The PDK used here is IHP SG13G2 with a modified .lib file: the timing, capacitance and power values were changed, while the .lef, .gds and wire RC files are unchanged. All results below are for the modified .lib, and differ from what the original PDK gives.

$ cat config.mk
export PLATFORM = ihp-sg13g2
export DESIGN_NAME = node_injector
export DESIGN_NICKNAME = d
export VERILOG_FILES = /design/src/rtl/node_injector.sv
export SDC_FILE = /design/constraint.sdc
export NUM_CORES = 1
export LEC_CHECK = 0
export BUFFER_PORTS_ARGS = -buffer_cell sg13g2_buf_2
export CORE_UTILIZATION = 45
export CTS_BUF_LIST = sg13g2_buf_8
export CTS_CLUSTER_SIZE = 5
export DETAILED_ROUTE_END_ITERATION = 10
export LIB_FILES = /design/modified/sg13g2_stdcell_typ_1p20V_25C.lib
export MAX_ROUTING_LAYER = Metal4
export PLACE_DENSITY_LB_ADDON = 0.05
export RECOVER_POWER = 25
export SYNTH_ARGS = -nofsm -noshare
export SYNTH_HDL_FRONTEND = slang
export SYNTH_SLANG_ARGS = --single-unit
$ cat constraint.sdc
create_clock -name clk -period 2.01 [get_ports clk]
set_input_delay 0.402 -clock clk [delete_from_list [all_inputs] [get_ports clk]]
set_output_delay 0.402 -clock clk [all_outputs]
set_load 0.05 [all_outputs]
$ cat src/rtl/node_injector.sv
// Node injector: turns packet descriptors plus body payloads into router flits, with round-robin VC choice.
// Optional statistics counters (pkt/flit/stall) are enabled by defining NODE_INJECTOR_STATS_EN.

package noc_params;
  localparam int DEST_ADDR_SIZE_X  = 2;
  localparam int DEST_ADDR_SIZE_Y  = 2;
  localparam int VC_NUM            = 4;
  localparam int VC_SIZE           = (VC_NUM > 1) ? $clog2(VC_NUM) : 1;
  localparam int FLIT_DATA_SIZE    = 16;
  localparam int HEAD_PAYLOAD_SIZE = FLIT_DATA_SIZE - DEST_ADDR_SIZE_X - DEST_ADDR_SIZE_Y;

  typedef enum logic [1:0] {HEAD, BODY, TAIL, HEADTAIL} flit_label_t;

  typedef struct packed {
    logic [DEST_ADDR_SIZE_X-1:0]  x_dest;
    logic [DEST_ADDR_SIZE_Y-1:0]  y_dest;
    logic [HEAD_PAYLOAD_SIZE-1:0] head_pl;
  } head_data_t;

  typedef union packed {
    head_data_t                head_data;
    logic [FLIT_DATA_SIZE-1:0] bt_pl;
  } flit_data_t;

  typedef struct packed {
    flit_label_t        flit_label;
    logic [VC_SIZE-1:0] vc_id;
    flit_data_t         data;
  } flit_t;
endpackage

module node_injector #(
  parameter  int MAX_PKT_LEN = 16,
  localparam int LEN_W       = $clog2(MAX_PKT_LEN + 1)
) (
  input  logic                                     clk,
  input  logic                                     rst,
  input  logic                                     pkt_valid_i,
  output logic                                     pkt_ready_o,
  input  logic [noc_params::DEST_ADDR_SIZE_X-1:0]  pkt_x_dest_i,
  input  logic [noc_params::DEST_ADDR_SIZE_Y-1:0]  pkt_y_dest_i,
  input  logic [LEN_W-1:0]                         pkt_len_i,
  input  logic [noc_params::HEAD_PAYLOAD_SIZE-1:0] pkt_head_pl_i,
  input  logic                                     pl_valid_i,
  output logic                                     pl_ready_o,
  input  logic [noc_params::FLIT_DATA_SIZE-1:0]    pl_data_i,
  output noc_params::flit_t                        data_o,
  output logic                                     is_valid_o,
  input  logic [noc_params::VC_NUM-1:0]            is_on_off_i,
  input  logic [noc_params::VC_NUM-1:0]            is_allocatable_i
`ifdef NODE_INJECTOR_STATS_EN
  ,
  output logic [15:0]                              pkt_cnt_o,
  output logic [15:0]                              flit_cnt_o,
  output logic [15:0]                              stall_cnt_o
`endif
);

  localparam int VC_NUM  = noc_params::VC_NUM;
  localparam int VC_SIZE = noc_params::VC_SIZE;

  typedef enum logic [1:0] {IDLE, VC_SEL, BODY} state_e;

  state_e                                   state_q, state_d;
  logic [VC_SIZE-1:0]                       rr_q, rr_d;
  logic [VC_SIZE-1:0]                       vc_q, vc_d;
  logic [LEN_W-1:0]                         len_q, len_d;
  logic [noc_params::DEST_ADDR_SIZE_X-1:0]  x_q, x_d;
  logic [noc_params::DEST_ADDR_SIZE_Y-1:0]  y_q, y_d;
  logic [noc_params::HEAD_PAYLOAD_SIZE-1:0] hpl_q, hpl_d;
  noc_params::flit_t                        data_q, data_d;
  logic                                     valid_q, valid_d;

  logic               found;
  logic [VC_SIZE-1:0] pick;
  logic [VC_SIZE-1:0] cand;
  logic [LEN_W-1:0]   len_clamped;
  logic               pl_fire;

  // Search order starts one past the last used VC and wraps, so each VC gets a turn.
  always_comb begin
    found = 1'b0;
    pick  = '0;
    cand  = '0;
    for (int unsigned i = 1; i <= VC_NUM; i++) begin
      cand = VC_SIZE'((32'(rr_q) + i) % VC_NUM);
      if (!found && is_allocatable_i[cand] && is_on_off_i[cand]) begin
        found = 1'b1;
        pick  = cand;
      end
    end
  end

  always_comb begin
    if (pkt_len_i == '0)                      len_clamped = LEN_W'(1);
    else if (pkt_len_i > LEN_W'(MAX_PKT_LEN)) len_clamped = LEN_W'(MAX_PKT_LEN);
    else                                      len_clamped = pkt_len_i;
  end

  always_comb begin
    state_d     = state_q;
    rr_d        = rr_q;
    vc_d        = vc_q;
    len_d       = len_q;
    x_d         = x_q;
    y_d         = y_q;
    hpl_d       = hpl_q;
    data_d      = data_q;
    valid_d     = 1'b0;
    pkt_ready_o = 1'b0;
    pl_ready_o  = 1'b0;
    pl_fire     = 1'b0;
    unique case (state_q)
      IDLE: begin
        pkt_ready_o = 1'b1;
        if (pkt_valid_i) begin
          x_d     = pkt_x_dest_i;
          y_d     = pkt_y_dest_i;
          hpl_d   = pkt_head_pl_i;
          len_d   = len_clamped;
          state_d = VC_SEL;
        end
      end
      VC_SEL: begin
        if (found) begin
          data_d                        = '0;
          data_d.flit_label             = (len_q == LEN_W'(1)) ? noc_params::HEADTAIL : noc_params::HEAD;
          data_d.vc_id                  = pick;
          data_d.data.head_data.x_dest  = x_q;
          data_d.data.head_data.y_dest  = y_q;
          data_d.data.head_data.head_pl = hpl_q;
          valid_d = 1'b1;
          rr_d    = pick;
          vc_d    = pick;
          len_d   = len_q - LEN_W'(1);
          state_d = (len_q == LEN_W'(1)) ? IDLE : BODY;
        end
      end
      BODY: begin
        pl_ready_o = is_on_off_i[vc_q];
        pl_fire    = pl_valid_i && is_on_off_i[vc_q];
        if (pl_fire) begin
          data_d            = '0;
          data_d.flit_label = (len_q == LEN_W'(1)) ? noc_params::TAIL : noc_params::BODY;
          data_d.vc_id      = vc_q;
          data_d.data.bt_pl = pl_data_i;
          valid_d = 1'b1;
          len_d   = len_q - LEN_W'(1);
          if (len_q == LEN_W'(1)) state_d = IDLE;
        end
      end
      default: state_d = IDLE;
    endcase
    if (rst) begin
      pkt_ready_o = 1'b0;
      pl_ready_o  = 1'b0;
    end
  end

  always_ff @(posedge clk) begin
    if (rst) begin
      state_q <= IDLE;
      rr_q    <= '0;
      vc_q    <= '0;
      len_q   <= '0;
      x_q     <= '0;
      y_q     <= '0;
      hpl_q   <= '0;
      data_q  <= '0;
      valid_q <= 1'b0;
    end else begin
      state_q <= state_d;
      rr_q    <= rr_d;
      vc_q    <= vc_d;
      len_q   <= len_d;
      x_q     <= x_d;
      y_q     <= y_d;
      hpl_q   <= hpl_d;
      data_q  <= data_d;
      valid_q <= valid_d;
    end
  end

  assign data_o     = data_q;
  assign is_valid_o = valid_q;

`ifdef NODE_INJECTOR_STATS_EN
  logic [15:0] pkt_cnt_q, flit_cnt_q, stall_cnt_q;

  always_ff @(posedge clk) begin
    if (rst) begin
      pkt_cnt_q   <= '0;
      flit_cnt_q  <= '0;
      stall_cnt_q <= '0;
    end else begin
      if (valid_d) flit_cnt_q <= flit_cnt_q + 16'd1;
      if (valid_d && (data_d.flit_label == noc_params::TAIL ||
                      data_d.flit_label == noc_params::HEADTAIL))
        pkt_cnt_q <= pkt_cnt_q + 16'd1;
      if (state_q == BODY && pl_valid_i && !pl_ready_o) stall_cnt_q <= stall_cnt_q + 16'd1;
    end
  end

  assign pkt_cnt_o   = pkt_cnt_q;
  assign flit_cnt_o  = flit_cnt_q;
  assign stall_cnt_o = stall_cnt_q;
`endif

endmodule

$ cat ihp-sg13g2_excerpts/config.mk
# Excerpt of ihp-sg13g2/config.mk
# The design's config.mk overrides what is set with ?=.
export DONT_USE_CELLS += \
sg13g2_lgcp_1 \
sg13g2_sighold \
sg13g2_slgcp_1 \
sg13g2_dfrbp_2
export CORE_MARGIN ?= 17.5
export PLACE_DENSITY ?= 0.65
export MIN_ROUTING_LAYER    ?= Metal2
export MAX_ROUTING_LAYER    ?= Metal5
$ cat ihp-sg13g2_excerpts/tech.lef
# Excerpt of ihp-sg13g2/lef/sg13g2_tech.lef
LAYER Metal1
  TYPE ROUTING ;
  DIRECTION HORIZONTAL ;
  PITCH 0.42 ;
  WIDTH 0.16 ;
END Metal1
LAYER Metal2
  TYPE ROUTING ;
  DIRECTION VERTICAL ;
  PITCH 0.48 ;
  WIDTH 0.20 ;
END Metal2
LAYER Metal3
  TYPE ROUTING ;
  DIRECTION HORIZONTAL ;
  PITCH 0.42 ;
  WIDTH 0.20 ;
END Metal3
LAYER Metal4
  TYPE ROUTING ;
  DIRECTION VERTICAL ;
  PITCH 0.48 ;
  WIDTH 0.20 ;
END Metal4
LAYER Metal5
  TYPE ROUTING ;
  DIRECTION HORIZONTAL ;
  PITCH 0.42 ;
  WIDTH 0.20 ;
END Metal5
# Excerpt of ihp-sg13g2/lef/sg13g2_stdcell.lef
SITE CoreSite
  CLASS CORE ;
  SIZE 0.48 BY 3.78 ;
END CoreSite
$ cat ihp-sg13g2_excerpts/setRC.tcl
# Excerpt of ihp-sg13g2/setRC.tcl
# Resistance in kohm and capacitance in pF, per um of wire. Final timing uses extracted values instead.
set_layer_rc -layer Metal2 -resistance 2.53519E-03 -capacitance 1.69121E-04
set_layer_rc -layer Metal3 -resistance 1.54329E-03 -capacitance 1.82832E-04
set_layer_rc -layer Metal4 -resistance 6.31424E-04 -capacitance 1.66454E-04
set_layer_rc -layer Metal5 -resistance 6.84051E-04 -capacitance 8.57431E-05
set_wire_rc -signal -resistance 2.07259E-03 -capacitance 1.73072E-04
set_wire_rc -clock -resistance 2.48603E-03 -capacitance 1.44812E-04
$ cat ihp-sg13g2_excerpts/modified/cells.lib
/* Modified .lib (not the original IHP SG13G2 values) */
/* Excerpt of the modified library that the flow read. Cells: for some kinds of gate, the type with
   the most instances after synthesis of run 1. Some cells of the worst setup path after layout of
   run 1 are included. Delay tables are given for some arcs of that path, cut to the rows and
   columns near its slews and loads. Of an arc's conditions, only those that set its delay on the
   path are kept. The other tables are samples, cut to their first index points. Other cells,
   attributes and tables are omitted. */
/* /design/modified/sg13g2_stdcell_typ_1p20V_25C.lib (modified) */
library (sg13g2_stdcell_typ_1p20V_25C) {
  delay_model : table_lookup;
  capacitive_load_unit (1,pf);
  leakage_power_unit : "1pW";
  time_unit : "1ns";
  voltage_unit : "1V";
  nom_voltage : 1.2;
  power_lut_template (POWER_7x7ds1) {
    variable_1 : input_transition_time;
    variable_2 : total_output_net_capacitance;
  }
  lu_table_template (TIMING_DELAY_7x7ds1) {
    variable_1 : input_net_transition;
    variable_2 : total_output_net_capacitance;
  }
  power_lut_template (passive_POWER_7x1ds1) {
    variable_1 : input_transition_time;
  }
  cell (sg13g2_a21oi_1) {
    area : 9.072;
    cell_leakage_power : 149.965;
    pin (Y) {
      direction : "output";
      function : "!((A1*A2)+B1)";
      timing () {
        related_pin : "A2";
        timing_sense : negative_unate;
        timing_type : combinational;
        cell_rise (TIMING_DELAY_7x7ds1) {
          index_1 ("0.0186, 0.0966");
          index_2 ("0.001, 0.0234");
          values ( \
            "0.0659346, 0.223741", \
            "0.0997494, 0.263564" \
          );
        }
      }
    }
    pin (A1) {
      direction : "input";
      capacitance : 0.00265225;
    }
    pin (A2) {
      direction : "input";
      capacitance : 0.00268355;
    }
    pin (B1) {
      direction : "input";
      capacitance : 0.0025329;
    }
  }
  cell (sg13g2_and2_1) {
    area : 9.072;
    cell_leakage_power : 180.269;
    pin (X) {
      direction : "output";
      function : "(A*B)";
      timing () {
        related_pin : "A";
        timing_sense : positive_unate;
        timing_type : combinational;
        cell_rise (TIMING_DELAY_7x7ds1) {
          index_1 ("0.0186, 0.0966, 0.174");
          index_2 ("0.001, 0.0234, 0.039");
          values ( \
            "0.121987, 0.248551, 0.328964", \
            "0.181216, 0.309571, 0.389844", \
            "0.220084, 0.349959, 0.430648" \
          );
        }
      }
    }
    pin (A) {
      direction : "input";
      capacitance : 0.00239001;
    }
    pin (B) {
      direction : "input";
      capacitance : 0.00238395;
    }
  }
  cell (sg13g2_buf_1) {
    area : 7.2576;
    cell_leakage_power : 113.627;
    pin (X) {
      direction : "output";
      function : "A";
    }
    pin (A) {
      direction : "input";
      capacitance : 0.0026029;
    }
  }
  cell (sg13g2_buf_2) {
    area : 9.072;
    pin (X) {
      direction : "output";
      function : "A";
      timing () {
        related_pin : "A";
        timing_sense : positive_unate;
        timing_type : combinational;
        cell_rise (TIMING_DELAY_7x7ds1) {
          index_1 ("0.0966, 0.174");
          index_2 ("0.001, 0.0468");
          values ( \
            "0.100054, 0.176254", \
            "0.125974, 0.203759" \
          );
        }
      }
    }
    pin (A) {
      direction : "input";
      capacitance : 0.00301215;
    }
  }
  cell (sg13g2_dfrbpq_1) {
    area : 48.9888;
    cell_leakage_power : 505.411;
    pin (Q) {
      direction : "output";
      function : "IQ";
    }
    pin (CLK) {
      direction : "input";
      capacitance : 0.00335131;
      internal_power () {
        rise_power (passive_POWER_7x1ds1) {
          index_1 ("0.0186, 0.0966");
          values ( \
            "0.00839557, 0.00810198" \
          );
        }
      }
    }
    pin (D) {
      direction : "input";
      capacitance : 0.00171774;
    }
    pin (RESET_B) {
      direction : "input";
      capacitance : 0.00615486;
    }
    ff (IQ,IQN) {
      clear : "RESET_B'";
      clocked_on : "CLK";
      next_state : "D";
    }
  }
  cell (sg13g2_dfrbpq_2) {
    area : 50.8032;
    pin (Q) {
      direction : "output";
      function : "IQ";
      timing () {
        related_pin : "CLK";
        timing_sense : non_unate;
        timing_type : rising_edge;
        cell_rise (TIMING_DELAY_7x7ds1) {
          index_1 ("0.0186, 0.0966");
          index_2 ("0.001, 0.0468, 0.078");
          values ( \
            "0.236145, 0.337335, 0.398754", \
            "0.289089, 0.390267, 0.451639" \
          );
        }
      }
    }
    pin (CLK) {
      direction : "input";
      capacitance : 0.00336266;
    }
    pin (D) {
      direction : "input";
      capacitance : 0.00172217;
    }
    pin (RESET_B) {
      direction : "input";
      capacitance : 0.00620817;
    }
    ff (IQ,IQN) {
      clear : "RESET_B'";
      clocked_on : "CLK";
      next_state : "D";
    }
  }
  cell (sg13g2_inv_1) {
    area : 5.4432;
    cell_leakage_power : 74.3438;
    pin (Y) {
      direction : "output";
      function : "!(A)";
      timing () {
        related_pin : "A";
        timing_sense : negative_unate;
        timing_type : combinational;
        cell_rise (TIMING_DELAY_7x7ds1) {
          index_1 ("0.0186, 0.0966, 0.174");
          index_2 ("0.001, 0.0234");
          values ( \
            "0.0234438, 0.0967825", \
            "0.0454101, 0.145212", \
            "0.0563836, 0.183574" \
          );
        }
      }
    }
    pin (A) {
      direction : "input";
      capacitance : 0.00226529;
    }
  }
  cell (sg13g2_mux4_1) {
    area : 38.1024;
    cell_leakage_power : 525.422;
    pin (X) {
      direction : "output";
      function : "(A0*(!S0*!S1))+(A1*(S0*!S1))+(A2*(!S0*S1))+(A3*(S0*S1))";
      timing () {
        related_pin : "S0";
        timing_sense : negative_unate;
        timing_type : combinational;
        when : "(A2 * !A3 * S1)";
        cell_fall (TIMING_DELAY_7x7ds1) {
          index_1 ("0.0966, 0.174");
          index_2 ("0.0234, 0.039");
          values ( \
            "0.42241, 0.476457", \
            "0.456136, 0.509597" \
          );
        }
      }
    }
    pin (A0) {
      direction : "input";
      capacitance : 0.00311629;
    }
    pin (A1) {
      direction : "input";
      capacitance : 0.00309091;
    }
    pin (A2) {
      direction : "input";
      capacitance : 0.00311478;
    }
    pin (A3) {
      direction : "input";
      capacitance : 0.00318395;
    }
    pin (S0) {
      direction : "input";
      capacitance : 0.00923863;
    }
    pin (S1) {
      direction : "input";
      capacitance : 0.00562022;
    }
  }
  cell (sg13g2_nand2_1) {
    area : 7.2576;
    cell_leakage_power : 80.4331;
    pin (Y) {
      direction : "output";
      function : "!(A*B)";
      internal_power () {
        related_pin : "B";
        rise_power (POWER_7x7ds1) {
          index_1 ("0.0186, 0.0966");
          index_2 ("0.001, 0.0234");
          values ( \
            "0.00143861, 0.00154742", \
            "0.00132611, 0.00144703" \
          );
        }
      }
    }
    pin (A) {
      direction : "input";
      capacitance : 0.00297251;
    }
    pin (B) {
      direction : "input";
      capacitance : 0.00306746;
    }
  }
  cell (sg13g2_nand2_2) {
    area : 10.8864;
    pin (Y) {
      direction : "output";
      function : "!(A*B)";
      timing () {
        related_pin : "A";
        timing_sense : negative_unate;
        timing_type : combinational;
        cell_fall (TIMING_DELAY_7x7ds1) {
          index_1 ("0.0186, 0.0966");
          index_2 ("0.001, 0.0468, 0.078");
          values ( \
            "0.0288694, 0.133626, 0.202784", \
            "0.0506108, 0.17668, 0.246679" \
          );
        }
      }
    }
    pin (A) {
      direction : "input";
      capacitance : 0.00575937;
    }
    pin (B) {
      direction : "input";
      capacitance : 0.00588452;
    }
  }
  cell (sg13g2_nor3_1) {
    area : 9.072;
    cell_leakage_power : 103.642;
    pin (Y) {
      direction : "output";
      function : "!(A+B+C)";
      timing () {
        related_pin : "A";
        timing_sense : negative_unate;
        timing_type : combinational;
        cell_rise (TIMING_DELAY_7x7ds1) {
          index_1 ("0.0186, 0.0966");
          index_2 ("0.001, 0.0234, 0.039");
          values ( \
            "0.0783019, 0.281114, 0.420385", \
            "0.104387, 0.309044, 0.448751" \
          );
        }
      }
      internal_power () {
        related_pin : "C";
        rise_power (POWER_7x7ds1) {
          index_1 ("0.0186, 0.0966");
          index_2 ("0.001, 0.0234, 0.039");
          values ( \
            "0.00253716, 0.00281625, 0.00281075", \
            "0.00242186, 0.00263301, 0.00264589" \
          );
        }
      }
    }
    pin (A) {
      direction : "input";
      capacitance : 0.00298087;
    }
    pin (B) {
      direction : "input";
      capacitance : 0.00299204;
    }
    pin (C) {
      direction : "input";
      capacitance : 0.00286977;
    }
  }
  cell (sg13g2_o21ai_1) {
    area : 9.072;
    cell_leakage_power : 78.5168;
    pin (Y) {
      direction : "output";
      function : "!((A1+A2)*B1)";
      timing () {
        related_pin : "B1";
        timing_sense : negative_unate;
        timing_type : combinational;
        when : "(!A1 * A2)";
        cell_fall (TIMING_DELAY_7x7ds1) {
          index_1 ("0.0966, 0.174, 0.3294");
          index_2 ("0.001, 0.0234, 0.039");
          values ( \
            "0.063122, 0.202833, 0.283067", \
            "0.0766985, 0.244349, 0.330026", \
            "0.0940686, 0.308368, 0.408698" \
          );
        }
      }
    }
    pin (A1) {
      direction : "input";
      capacitance : 0.00289953;
    }
    pin (A2) {
      direction : "input";
      capacitance : 0.00287292;
    }
    pin (B1) {
      direction : "input";
      capacitance : 0.00276028;
    }
  }
  cell (sg13g2_or4_1) {
    area : 14.5152;
    cell_leakage_power : 140.243;
    pin (X) {
      direction : "output";
      function : "(A+B+C+D)";
      timing () {
        related_pin : "A";
        timing_sense : positive_unate;
        timing_type : combinational;
        cell_rise (TIMING_DELAY_7x7ds1) {
          index_1 ("0.0186, 0.0966, 0.174");
          index_2 ("0.001, 0.0234");
          values ( \
            "0.089166, 0.181092", \
            "0.146032, 0.237756", \
            "0.185327, 0.278681" \
          );
        }
      }
    }
    pin (A) {
      direction : "input";
      capacitance : 0.0031313;
    }
    pin (B) {
      direction : "input";
      capacitance : 0.00302155;
    }
    pin (C) {
      direction : "input";
      capacitance : 0.00298191;
    }
    pin (D) {
      direction : "input";
      capacitance : 0.00288257;
    }
  }
  cell (sg13g2_tiehi) {
    area : 7.2576;
    cell_leakage_power : 50.5175;
    pin (L_HI) {
      direction : "output";
      function : "1";
    }
  }
  cell (sg13g2_xnor2_1) {
    area : 14.5152;
    cell_leakage_power : 132.442;
    pin (Y) {
      direction : "output";
      function : "!(A^B)";
      timing () {
        related_pin : "A";
        timing_sense : non_unate;
        timing_type : combinational;
        cell_rise (TIMING_DELAY_7x7ds1) {
          index_1 ("0.0186, 0.0966, 0.174");
          index_2 ("0.001, 0.0234, 0.039");
          values ( \
            "0.0625555, 0.214377, 0.317799", \
            "0.0942285, 0.25137, 0.355211", \
            "0.113904, 0.283322, 0.388059" \
          );
        }
      }
    }
    pin (A) {
      direction : "input";
      capacitance : 0.00663371;
    }
    pin (B) {
      direction : "input";
      capacitance : 0.00600421;
    }
  }
}
Results with the modified .lib:
[Cells and area after synthesis of run 1, for the excerpt's cell types]
Instances and area
  dfrbpq_1: number 46, area of all instances 2253.5 um^2
  nand2_1: number 44, area of all instances 319.3 um^2
  nor3_1: number 39, area of all instances 353.8 um^2
  a21oi_1: number 34, area of all instances 308.4 um^2
  and2_1: number 19, area of all instances 172.4 um^2
  o21ai_1: number 14, area of all instances 127.0 um^2
  buf_1: number 13, area of all instances 94.3 um^2
  xnor2_1: number 3, area of all instances 43.5 um^2
  buf_2: number 3, area of all instances 27.2 um^2
  inv_1: number 3, area of all instances 16.3 um^2
  mux4_1: number 2, area of all instances 76.2 um^2
  nand2_2: number 2, area of all instances 21.8 um^2
  or4_1: number 1, area of all instances 14.5 um^2
  tiehi: number 1, area of all instances 7.3 um^2
  types not in the excerpt (20): number 80, area of all instances 986.9 um^2
  all cells: number 304, area of all instances 4822.6 um^2

[Cell delays on the worst setup path of the routed design of run 1]
Loads are pin plus wire capacitance. Wire resistance can move a delay away from a plain table lookup.
Start of the path
  path type: reg-to-reg
  launch clock arrival: 0.1911 ns
Arcs
  dfrbpq_2: pins CLK -> Q, edge in and out rise -> rise, wire delay to the input 0.0000 ns, slew at the input 0.0328 ns, output load 0.0394 pF, arc delay 0.3304 ns
  mux4_1: pins S0 -> X, edge in and out rise -> fall, wire delay to the input 0.0004 ns, slew at the input 0.1268 ns, output load 0.0234 pF, arc delay 0.4356 ns
  nand3_1: pins B -> Y, edge in and out fall -> rise, wire delay to the input 0.0003 ns, slew at the input 0.1319 ns, output load 0.0272 pF, arc delay 0.1703 ns
  buf_2: pins A -> X, edge in and out rise -> rise, wire delay to the input 0.0003 ns, slew at the input 0.1417 ns, output load 0.0336 pF, arc delay 0.1697 ns
  nand2_2: pins A -> Y, edge in and out rise -> fall, wire delay to the input 0.0003 ns, slew at the input 0.0854 ns, output load 0.0347 pF, arc delay 0.1377 ns
  a21oi_1: pins A1 -> Y, edge in and out fall -> rise, wire delay to the input 0.0005 ns, slew at the input 0.1415 ns, output load 0.0073 pF, arc delay 0.1466 ns
  o21ai_1: pins B1 -> Y, edge in and out rise -> fall, wire delay to the input 0.0000 ns, slew at the input 0.1049 ns, output load 0.0045 pF, arc delay 0.0868 ns
  a21oi_1: pins A2 -> Y, edge in and out fall -> rise, wire delay to the input 0.0000 ns, slew at the input 0.0796 ns, output load 0.0025 pF, arc delay 0.1031 ns
End of the path
  arrival: 1.7732 ns
  data required time: 2.0249 ns
  path slack: 0.2517 ns

Results with the modified .lib:
==> flow_summary.json, run 1 <==
{
  "placed_area_um2": 5760,
  "synth_ff_type": "dfrbpq_1",
  "power_uw": 2440,
  "avgSynthCellArea_um2": 15.9,
  "synthCells": 304,
  "hold_violations": 0,
  "syn_to_final_growth_pct": 23.9,
  "worst_slack_ns": 0.252,
  "h-tree-depth": 3,
  "regToRegEndpoint": "len_q[1]",
  "grt.total_usage_pct": 10.3,
  "path_class": "reg -> reg",
  "path_clk_slew_ns": 0.03,
  "synth_top_cell_by_area": "dfrbpq_1",
  "synth_comb_area_leader": "simple AND/OR/NAND/NOR gates",
  "synth_compound_area_share_pct": 16.9,
  "ios": 72,
  "core_area_um2": 10500,
  "nFillCells": 631,
  "antenna_found_initial": 0,
  "drv_cap": 0,
  "synth_area_leaders": "dfrbpq_1, nor3_1, nand2_1, a21oi_1, a221oi_1",
  "place_congestion": 0.658,
  "wl_per_cell_um": 22.8,
  "insertion_delay_ns": 0.19,
  "p_per_area_nw_per_um2": 408,
  "fp.dieH_um": 139,
  "critPathRequiredTime_ns": 2.02,
  "r2r_start": "vc_q[0]",
  "status": "complete, no violations",
  "antenna_cells_inserted": 0,
  "hold_class": "reg -> reg",
  "post-route-min-period_ns": 1.76,
  "crit_fanout": 7,
  "drc": 0,
  "synth_common_cells": "dfrbpq_1, nand2_1, nor3_1",
  "clk_path_buf_depth": 2,
  "first_pass_iters": 4,
  "synth_cell_type_count": 34,
  "yosys.area_share.simple_pct": 26.5,
  "tns_ns": 0,
  "hpwlAfterDp_mm": 8.11,
  "hold_depth": 2,
  "fmax_mhz": 569,
  "layoutNonFillerInstCount": 443,
  "numCtsBuffers": 9,
  "cts_sinks": 46,
  "setup_viol": 0,
  "grt_overflow": 0,
  "critical_path_arrival_ns": 1.77,
  "synth_seq_cells": 46,
  "hold_path_end": "y_q[1]",
  "worst_clock_skew_ns": 0.00250,
  "die-area_um2": 19200,
  "grt_max_degree": 9,
  "max_slew_margin_pct": 85.8,
  "first_global_vias": 2656,
  "cts_hold_buffers": 0,
  "reg2regPathDepth": 7,
  "rows": 27,
  "worstSetupStartpointType": "register",
  "drtAntennaViolNets": 0,
  "drt_iter0_markers": 181,
  "place_ws_ns": 0.134,
  "synth_mux_area_share_pct": 2.37,
  "yosys_warnings": 1,
  "io_buffers": 71,
  "synth_top_area_share_pct": 46.7,
  "dp.cells": 430,
  "tap_cells": 0,
  "yosysMostFrequentCell": "dfrbpq_1",
  "period_share_pct": 87.5,
  "ir_drop_uv": 4880,
  "vias": 2479,
  "netlist_area_um2": 4820,
  "initial_core_util_pct": 45.8,
  "wl_mm": 10.1,
  "leakagePower_uw": 0.279,
  "worst_pin_slew_ns": 0.356,
  "synthXorXnorAreaFrac_pct": 0.903,
  "cts_tree": "done",
  "hp-start": "y_q[1]",
  "drv_slew": 0,
  "via_per_inst": 5.60,
  "final_nets": 492,
  "grt_first_pass_wirelength_mm": 16.3,
  "rsz0062_at_grt": "false",
  "end_kind": "register",
  "yosysSeqAreaShare_pct": 46.7,
  "die_x_um": 139,
  "cts-root-buf": "buf_8",
  "post-route-cell-area_um2": 5970,
  "drv_fanout": 0,
  "rrSetupSlack_ns": 0.25,
  "drive_above_1_share_pct": 17.6
}
## layer usage
layer / wire length (um) / vias up / GRT usage (%) / part of all wire, %
Metal5: 0 / - / - / 0
Metal4: 149 / 0 / 0 / 1.5
Metal3: 4600 / 30 / 12.1 / 46
Metal2: 5350 / 1087 / 18.3 / 53
Metal1: - / 1362 / - / -
## critical path: stages, from the launching register on
cell	delay [ns]
dfrbpq_2	0.33
mux4_1	0.44
nand3_1	0.17
buf_2	0.17
nand2_2	0.14
a21oi_1	0.15
o21ai_1	0.09
a21oi_1	0.10
## cell families (layout without fill, tap and decap cells)
kind of cell	count (synthesis)	after routing
simple gates	149	149
compound gates	75	75
flops	46	46
buf+inv	26	120
mux	4	4
xor+xnor	3	3
other cells	1	46
## where the power goes
part           switching, uW  internal [uW]  total (uW)
combinational            453            235         688
sequential              63.5           1090        1150
clock                    262            337         599
## registers in the layout (all words and copies together), names as in the netlist
register / cells
data_o: 20
hpl_q: 12
len_q: 5
state_q: 2
vc_q: 2
x_q: 2
y_q: 2
is_valid_o: 1
## placed cells by master (no fill, tap or decap), types with 4 or more instances in the layout
master	Yosys	routed
nand2b_1	5	5
buf_8	1	10
o21ai_1	14	14
nor2_1	16	16
nand3_1	9	9
buf_1	13	47
a221oi_1	20	20
nand2_1	44	44
dfrbpq_1	46	45
nor3_1	39	39
buf_2	3	58
a21oi_1	34	34
tiehi	1	46
nand4_1	4	4
and2_1	19	19
## stage by stage
stage	hold slack, ns	util, %
after floorplan	0.376	-
after global placement	0.386	54.7
after detailed placement	0.390	54.7
after CTS	0.400	56.9
after global routing	0.397	56.7
final	0.403	56.7
## timing repair
item	in CTS	in global routing
setup buffers	0	2
endpoints found under the setup margin	0	3
gates resized for setup	0	1
## final cells by class
cell class | instances | area, um2 | area share (%)
clock buffer | 9 | 212 | 3.55
clock inverter | 2 | 14.5 | 0.243
inverter | 3 | 16.3 | 0.273
multi-input combinational | 231 | 2250 | 37.7
sequential | 46 | 2260 | 37.7
tie | 46 | 334 | 5.59
timing repair buffer | 106 | 891 | 14.9
## worst max path at each step
stage	depth (start not counted)	slack [ns]	endpoint	startpoint
floorplan	8	0.47	len_q[2]	vc_q[0]
global placement	7	0.15	data_o[2]	is_on_off_i[2]
detailed placement	7	0.13	data_o[1]	is_on_off_i[2]
CTS	7	0.15	len_q[1]	vc_q[0]
global route	7	0.09	len_q[1]	vc_q[0]
finish	7	0.25	len_q[1]	vc_q[0]
(Power assumes the default switching activity.)
==> run 2: changes to the inputs <==
- CORE_UTILIZATION: 45 -> 50
Results with the modified .lib:
==> run 2 against run 1 <==
Effect of this change: maximum frequency decreased by 2.9%; sequential share of layout area shrank 0.091 points; combinational power is 0.6% higher; largest cell class unchanged; critical path depth grew 1; global-route usage up 1.4 points; hold slack worse by 0.00067 ns; routed wire length increased by 3.3%; sequential power barely moved.
==> flow_summary.json, run 2 (same netlist as run 1, synthesis figures left out) <==
{
  "hold_path_end": "is_valid_o",
  "r2r_start": "vc_q[0]",
  "die-area_um2": 17700,
  "drv_fanout": 0,
  "postCtsSetupBuffers": 0,
  "cp_common_cell": "buf_1",
  "dp.cells": 435,
  "wl_mm": 10.4,
  "antenna_cells_inserted": 0,
  "tns_ns": 0,
  "insertion_delay_ns": 0.20,
  "ios": 72,
  "reg2regPathDepth": 8,
  "hold_violations": 0,
  "rsz0062_at_grt": "false",
  "fmax_mhz": 552,
  "ir_drop_uv": 6210,
  "drv_cap": 0,
  "core_area_um2": 9250,
  "final_nets": 495,
  "first_global_vias": 2793,
  "status": "complete, no violations",
  "drt_iter0_markers": 184,
  "vias": 2570,
  "cts-root-buf": "buf_8",
  "post_cts_resized": 0,
  "io_buffers": 71,
  "critical_path_arrival_ns": 1.81,
  "drtAntennaViolNets": 0,
  "crit_fanout": 8,
  "fin_hold_ws_ns": 0.402,
  "largest_register_ffs": 20,
  "antenna_found_initial": 0,
  "first_pass_iters": 4,
  "tap_cells": 0,
  "path_cells": "buf_1 -> nand3b_1 -> nand4_1 -> nand3_1 -> a21o_2 -> buf_1 -> a221oi_1 -> nor3_1",
  "via_per_inst": 5.76,
  "worst_clock_skew_ns": 0.00380,
  "grt_overflow": 0,
  "period_share_pct": 90.1,
  "hold_class": "in -> reg",
  "worstSetupStartpointType": "register",
  "drv_slew": 0,
  "rrSetupSlack_ns": 0.20,
  "place_congestion": 0.634,
  "grt_first_pass_wirelength_mm": 16.9,
  "syn_to_final_growth_pct": 24.2,
  "end_kind": "register",
  "grt_max_degree": 9,
  "max_slew_margin_pct": 87.2,
  "cts_sinks": 46,
  "path_class": "reg -> reg",
  "wl_per_cell_um": 23.4,
  "leakagePower_uw": 0.211,
  "grt.total_usage_pct": 11.7,
  "layoutNonFillerInstCount": 446,
  "regToRegEndpoint": "data_o[12]",
  "clk_path_buf_depth": 2,
  "fp.dieH_um": 133,
  "critPathRequiredTime_ns": 2.01,
  "cts_hold_buffers": 0,
  "drc": 0,
  "layout_common_cells": "buf_2, buf_1, tiehi",
  "initial_core_util_pct": 52.1,
  "hp-start": "rst",
  "slowest_delay_ns": 0.33,
  "path_clk_slew_ns": 0.03,
  "numCtsBuffers": 9,
  "p_per_area_nw_per_um2": 409,
  "worst_pin_slew_ns": 0.322,
  "h-tree-depth": 3,
  "drive_above_1_share_pct": 16.6,
  "die_x_um": 133,
  "cts_tree": "done",
  "post-route-min-period_ns": 1.81,
  "setup_viol": 0,
  "cpMaxStageDelayCell": "dfrbpq_2",
  "rows": 25,
  "hold_depth": 2,
  "hpwlAfterDp_mm": 8.48
}
## run 2: where the power goes
part | internal [uW] | switching, uW
sequential | 1090 | 63.7
clock | 337 | 267
combinational | 236 | 456
## run 2: cell type report
class                   count  area (um2)
multi-input cells         231        2250
fillers                   521        3260
inverters                   3        16.3
clock inverters             2        14.5
clock buffers               9         212
tie cells                  46         334
flip-flops and latches     46        2260
repair buffers            109         905
## run 2: through the flow
stage | setup WS (ns) | utilization (%) | total power, uW | cell area, um2
2_1_floorplan | 0.466 | - | 1670 | 5150
3_3_place_gp | 0.206 | 62.6 | 1860 | 5790
3_5_place_dp | 0.166 | 62.6 | 1870 | 5790
4_1_cts | 0.145 | 65.0 | 2480 | 6020
5_1_grt | 0.0249 | 64.7 | 2590 | 5990
6_report | 0.199 | 64.7 | 2450 | 5990
## run 2: routing by layer
layer	vias up	track usage, %	wire (um)
Metal1	1371	-	-
Metal4	0	0	179
Metal5	-	-	0
Metal2	1156	20.9	5490
Metal3	43	13.5	4760
## run 2: worst max-delay path: cells and delay by family, from the launching register on
kind | cells | cell delay, ns
AO/OA/AOI/OAI | 2 | 0.38
buffers and inverters | 2 | 0.39
flip-flops | 1 | 0.33
AND/OR/NAND/NOR | 4 | 0.52
## run 2: how the worst max path moves through the flow
stage | from | endpoint | slack [ns] | cells past startpoint
final | vc_q[0] | data_o[12] | 0.20 | 8
after global routing | vc_q[0] | data_o[12] | 0.02 | 8
after CTS | vc_q[0] | data_o[7] | 0.14 | 8
after detailed placement | is_on_off_i[3] | data_o[15] | 0.17 | 6
after global placement | is_on_off_i[3] | data_o[19] | 0.21 | 6
after floorplan | vc_q[0] | len_q[2] | 0.47 | 8
==> run 3: changes to the inputs <==
- CELL_PAD_IN_SITES_DETAIL_PLACEMENT: unset -> 1
- CELL_PAD_IN_SITES_GLOBAL_PLACEMENT: unset -> 1
- CORE_MARGIN: unset -> 22
- CORE_UTILIZATION: 50 -> 43
Results with the modified .lib:
==> run 3 against run 2 <==
Effect of this change: hold slack gained 0.0049 ns; clock-buffer cell count did not move; sequential share of layout area is 0.22 points lower; sequential power is essentially flat.
==> flow_summary.json, run 3 (same netlist as run 1, synthesis figures left out) <==
{
  "hold_class": "in -> reg",
  "dp.cells": 437,
  "fp.dieH_um": 150,
  "cts_sinks": 46,
  "drt_iter0_markers": 168,
  "largest_register_ffs": 20,
  "cts_hold_buffers": 0,
  "metal2_usage_pct": 18.8,
  "hpwlAfterDp_mm": 9.52,
  "place_congestion": 0.645,
  "hold_violations": 0,
  "ir_drop_uv": 4270,
  "setup_viol": 0,
  "die-area_um2": 22500,
  "tap_cells": 0,
  "drive_above_1_share_pct": 16.7,
  "end_kind": "register",
  "gr-usage-metal3_pct": 11.5,
  "rows": 27,
  "antenna_found_initial": 0,
  "worst_clock_skew_ns": 0.00289,
  "numCtsBuffers": 9,
  "grt_first_pass_wirelength_mm": 18.3,
  "worst_pin_slew_ns": 0.287,
  "cts_tree": "done",
  "drtAntennaViolNets": 0,
  "postCtsSetupBuffers": 0,
  "p_per_area_nw_per_um2": 410,
  "grt.total_usage_pct": 10.2,
  "period_share_pct": 92.4,
  "post-route-min-period_ns": 1.86,
  "h-tree-depth": 3,
  "drc": 0,
  "power_uw": 2470,
  "tns_ns": 0,
  "critPathRequiredTime_ns": 2.01,
  "leakagePower_uw": 0.254,
  "worstSetupStartpointType": "register",
  "drv_cap": 0,
  "status": "complete, no violations",
  "drv_slew": 0,
  "path_class": "reg -> reg",
  "worst_slack_ns": 0.153,
  "grt.busiest_layer": "Metal2",
  "metal4_usage_pct": 0,
  "post_cts_resized": 0,
  "place_ws_ns": 0.138,
  "antenna_cells_inserted": 0,
  "initial_core_util_pct": 44.7,
  "layout_commonest_cell": "buf_2",
  "cts-root-buf": "buf_8",
  "rsz0062_at_grt": "false",
  "io_buffers": 71,
  "layoutNonFillerInstCount": 448,
  "via_per_inst": 5.78,
  "layout_common_cells": "buf_2, buf_1, dfrbpq_1, tiehi, nand2_1",
  "wl_per_cell_um": 26.0,
  "max_slew_margin_pct": 88.6,
  "vias": 2590,
  "first_pass_iters": 4,
  "fmax_mhz": 539,
  "first_global_vias": 2857,
  "drv_fanout": 0,
  "critical_path_arrival_ns": 1.86,
  "clk_path_buf_depth": 2,
  "path_clk_slew_ns": 0.03,
  "utilization_pct": 55.9,
  "syn_to_final_growth_pct": 24.8,
  "wl_mm": 11.6,
  "crit_fanout": 8,
  "die_x_um": 150,
  "ios": 72,
  "core_area_um2": 10800,
  "grt_overflow": 0,
  "insertion_delay_ns": 0.20,
  "grt_max_degree": 9,
  "final_nets": 497
}
[run 3: changes by cell type in the layout (fill, tap and decap cells not counted), sizes merged]
| cell | change |
|---|---|
| buf | +2 |
[run 3: final timing paths]
path / start / to / slack [ns] / cells after the start
worst max register to register: vc_q[0] / data_o[14] / 0.15 / 6
worst min register to register: hpl_q[8] / hpl_q[8] / 0.41 / 2
worst min-delay path: pkt_head_pl_i[8] / hpl_q[8] / 0.41 / 3
worst max-delay path: vc_q[0] / data_o[14] / 0.15 / 6
[run 3: worst max-delay path: stages (launching register included)]
cell and delay [ns]:
dfrbpq_1 0.39, mux4_1 0.49, nand2_2 0.09, a21o_2 0.22, buf_1 0.21, a221oi_1 0.15
nor3_1 0.12
[run 3: power by group]
group	switching [uW]	internal (uW)
logic	470	242
clock network	267	337
registers	64.7	1090
[run 3: area by class of cell]
type	instances	area [um2]
Tie cell	46	334
Timing Repair Buffer	111	938
Clock inverter	2	14.5
Multi-Input combinational cell	231	2250
Fill cell	793	4760
Sequential cell	46	2250
Inverter	3	16.3
Clock buffer	9	212
[run 3: layer usage]
layer	vias up	wire length, um
Metal3	43	5210
Metal4	0	207
Metal5	-	0
Metal1	1372	-
Metal2	1175	6220
[run 3: per-stage QoR]
| step | cell area [um2] | hold slack (ns) |
|---|---|---|
| 3_3_place_gp | 5820 | 0.389 |
| 3_5_place_dp | 5820 | 0.405 |
| 6_report | 6020 | 0.407 |
| 5_1_grt | 6020 | 0.394 |
| 2_1_floorplan | 5150 | 0.376 |
| 4_1_cts | 6050 | 0.399 |
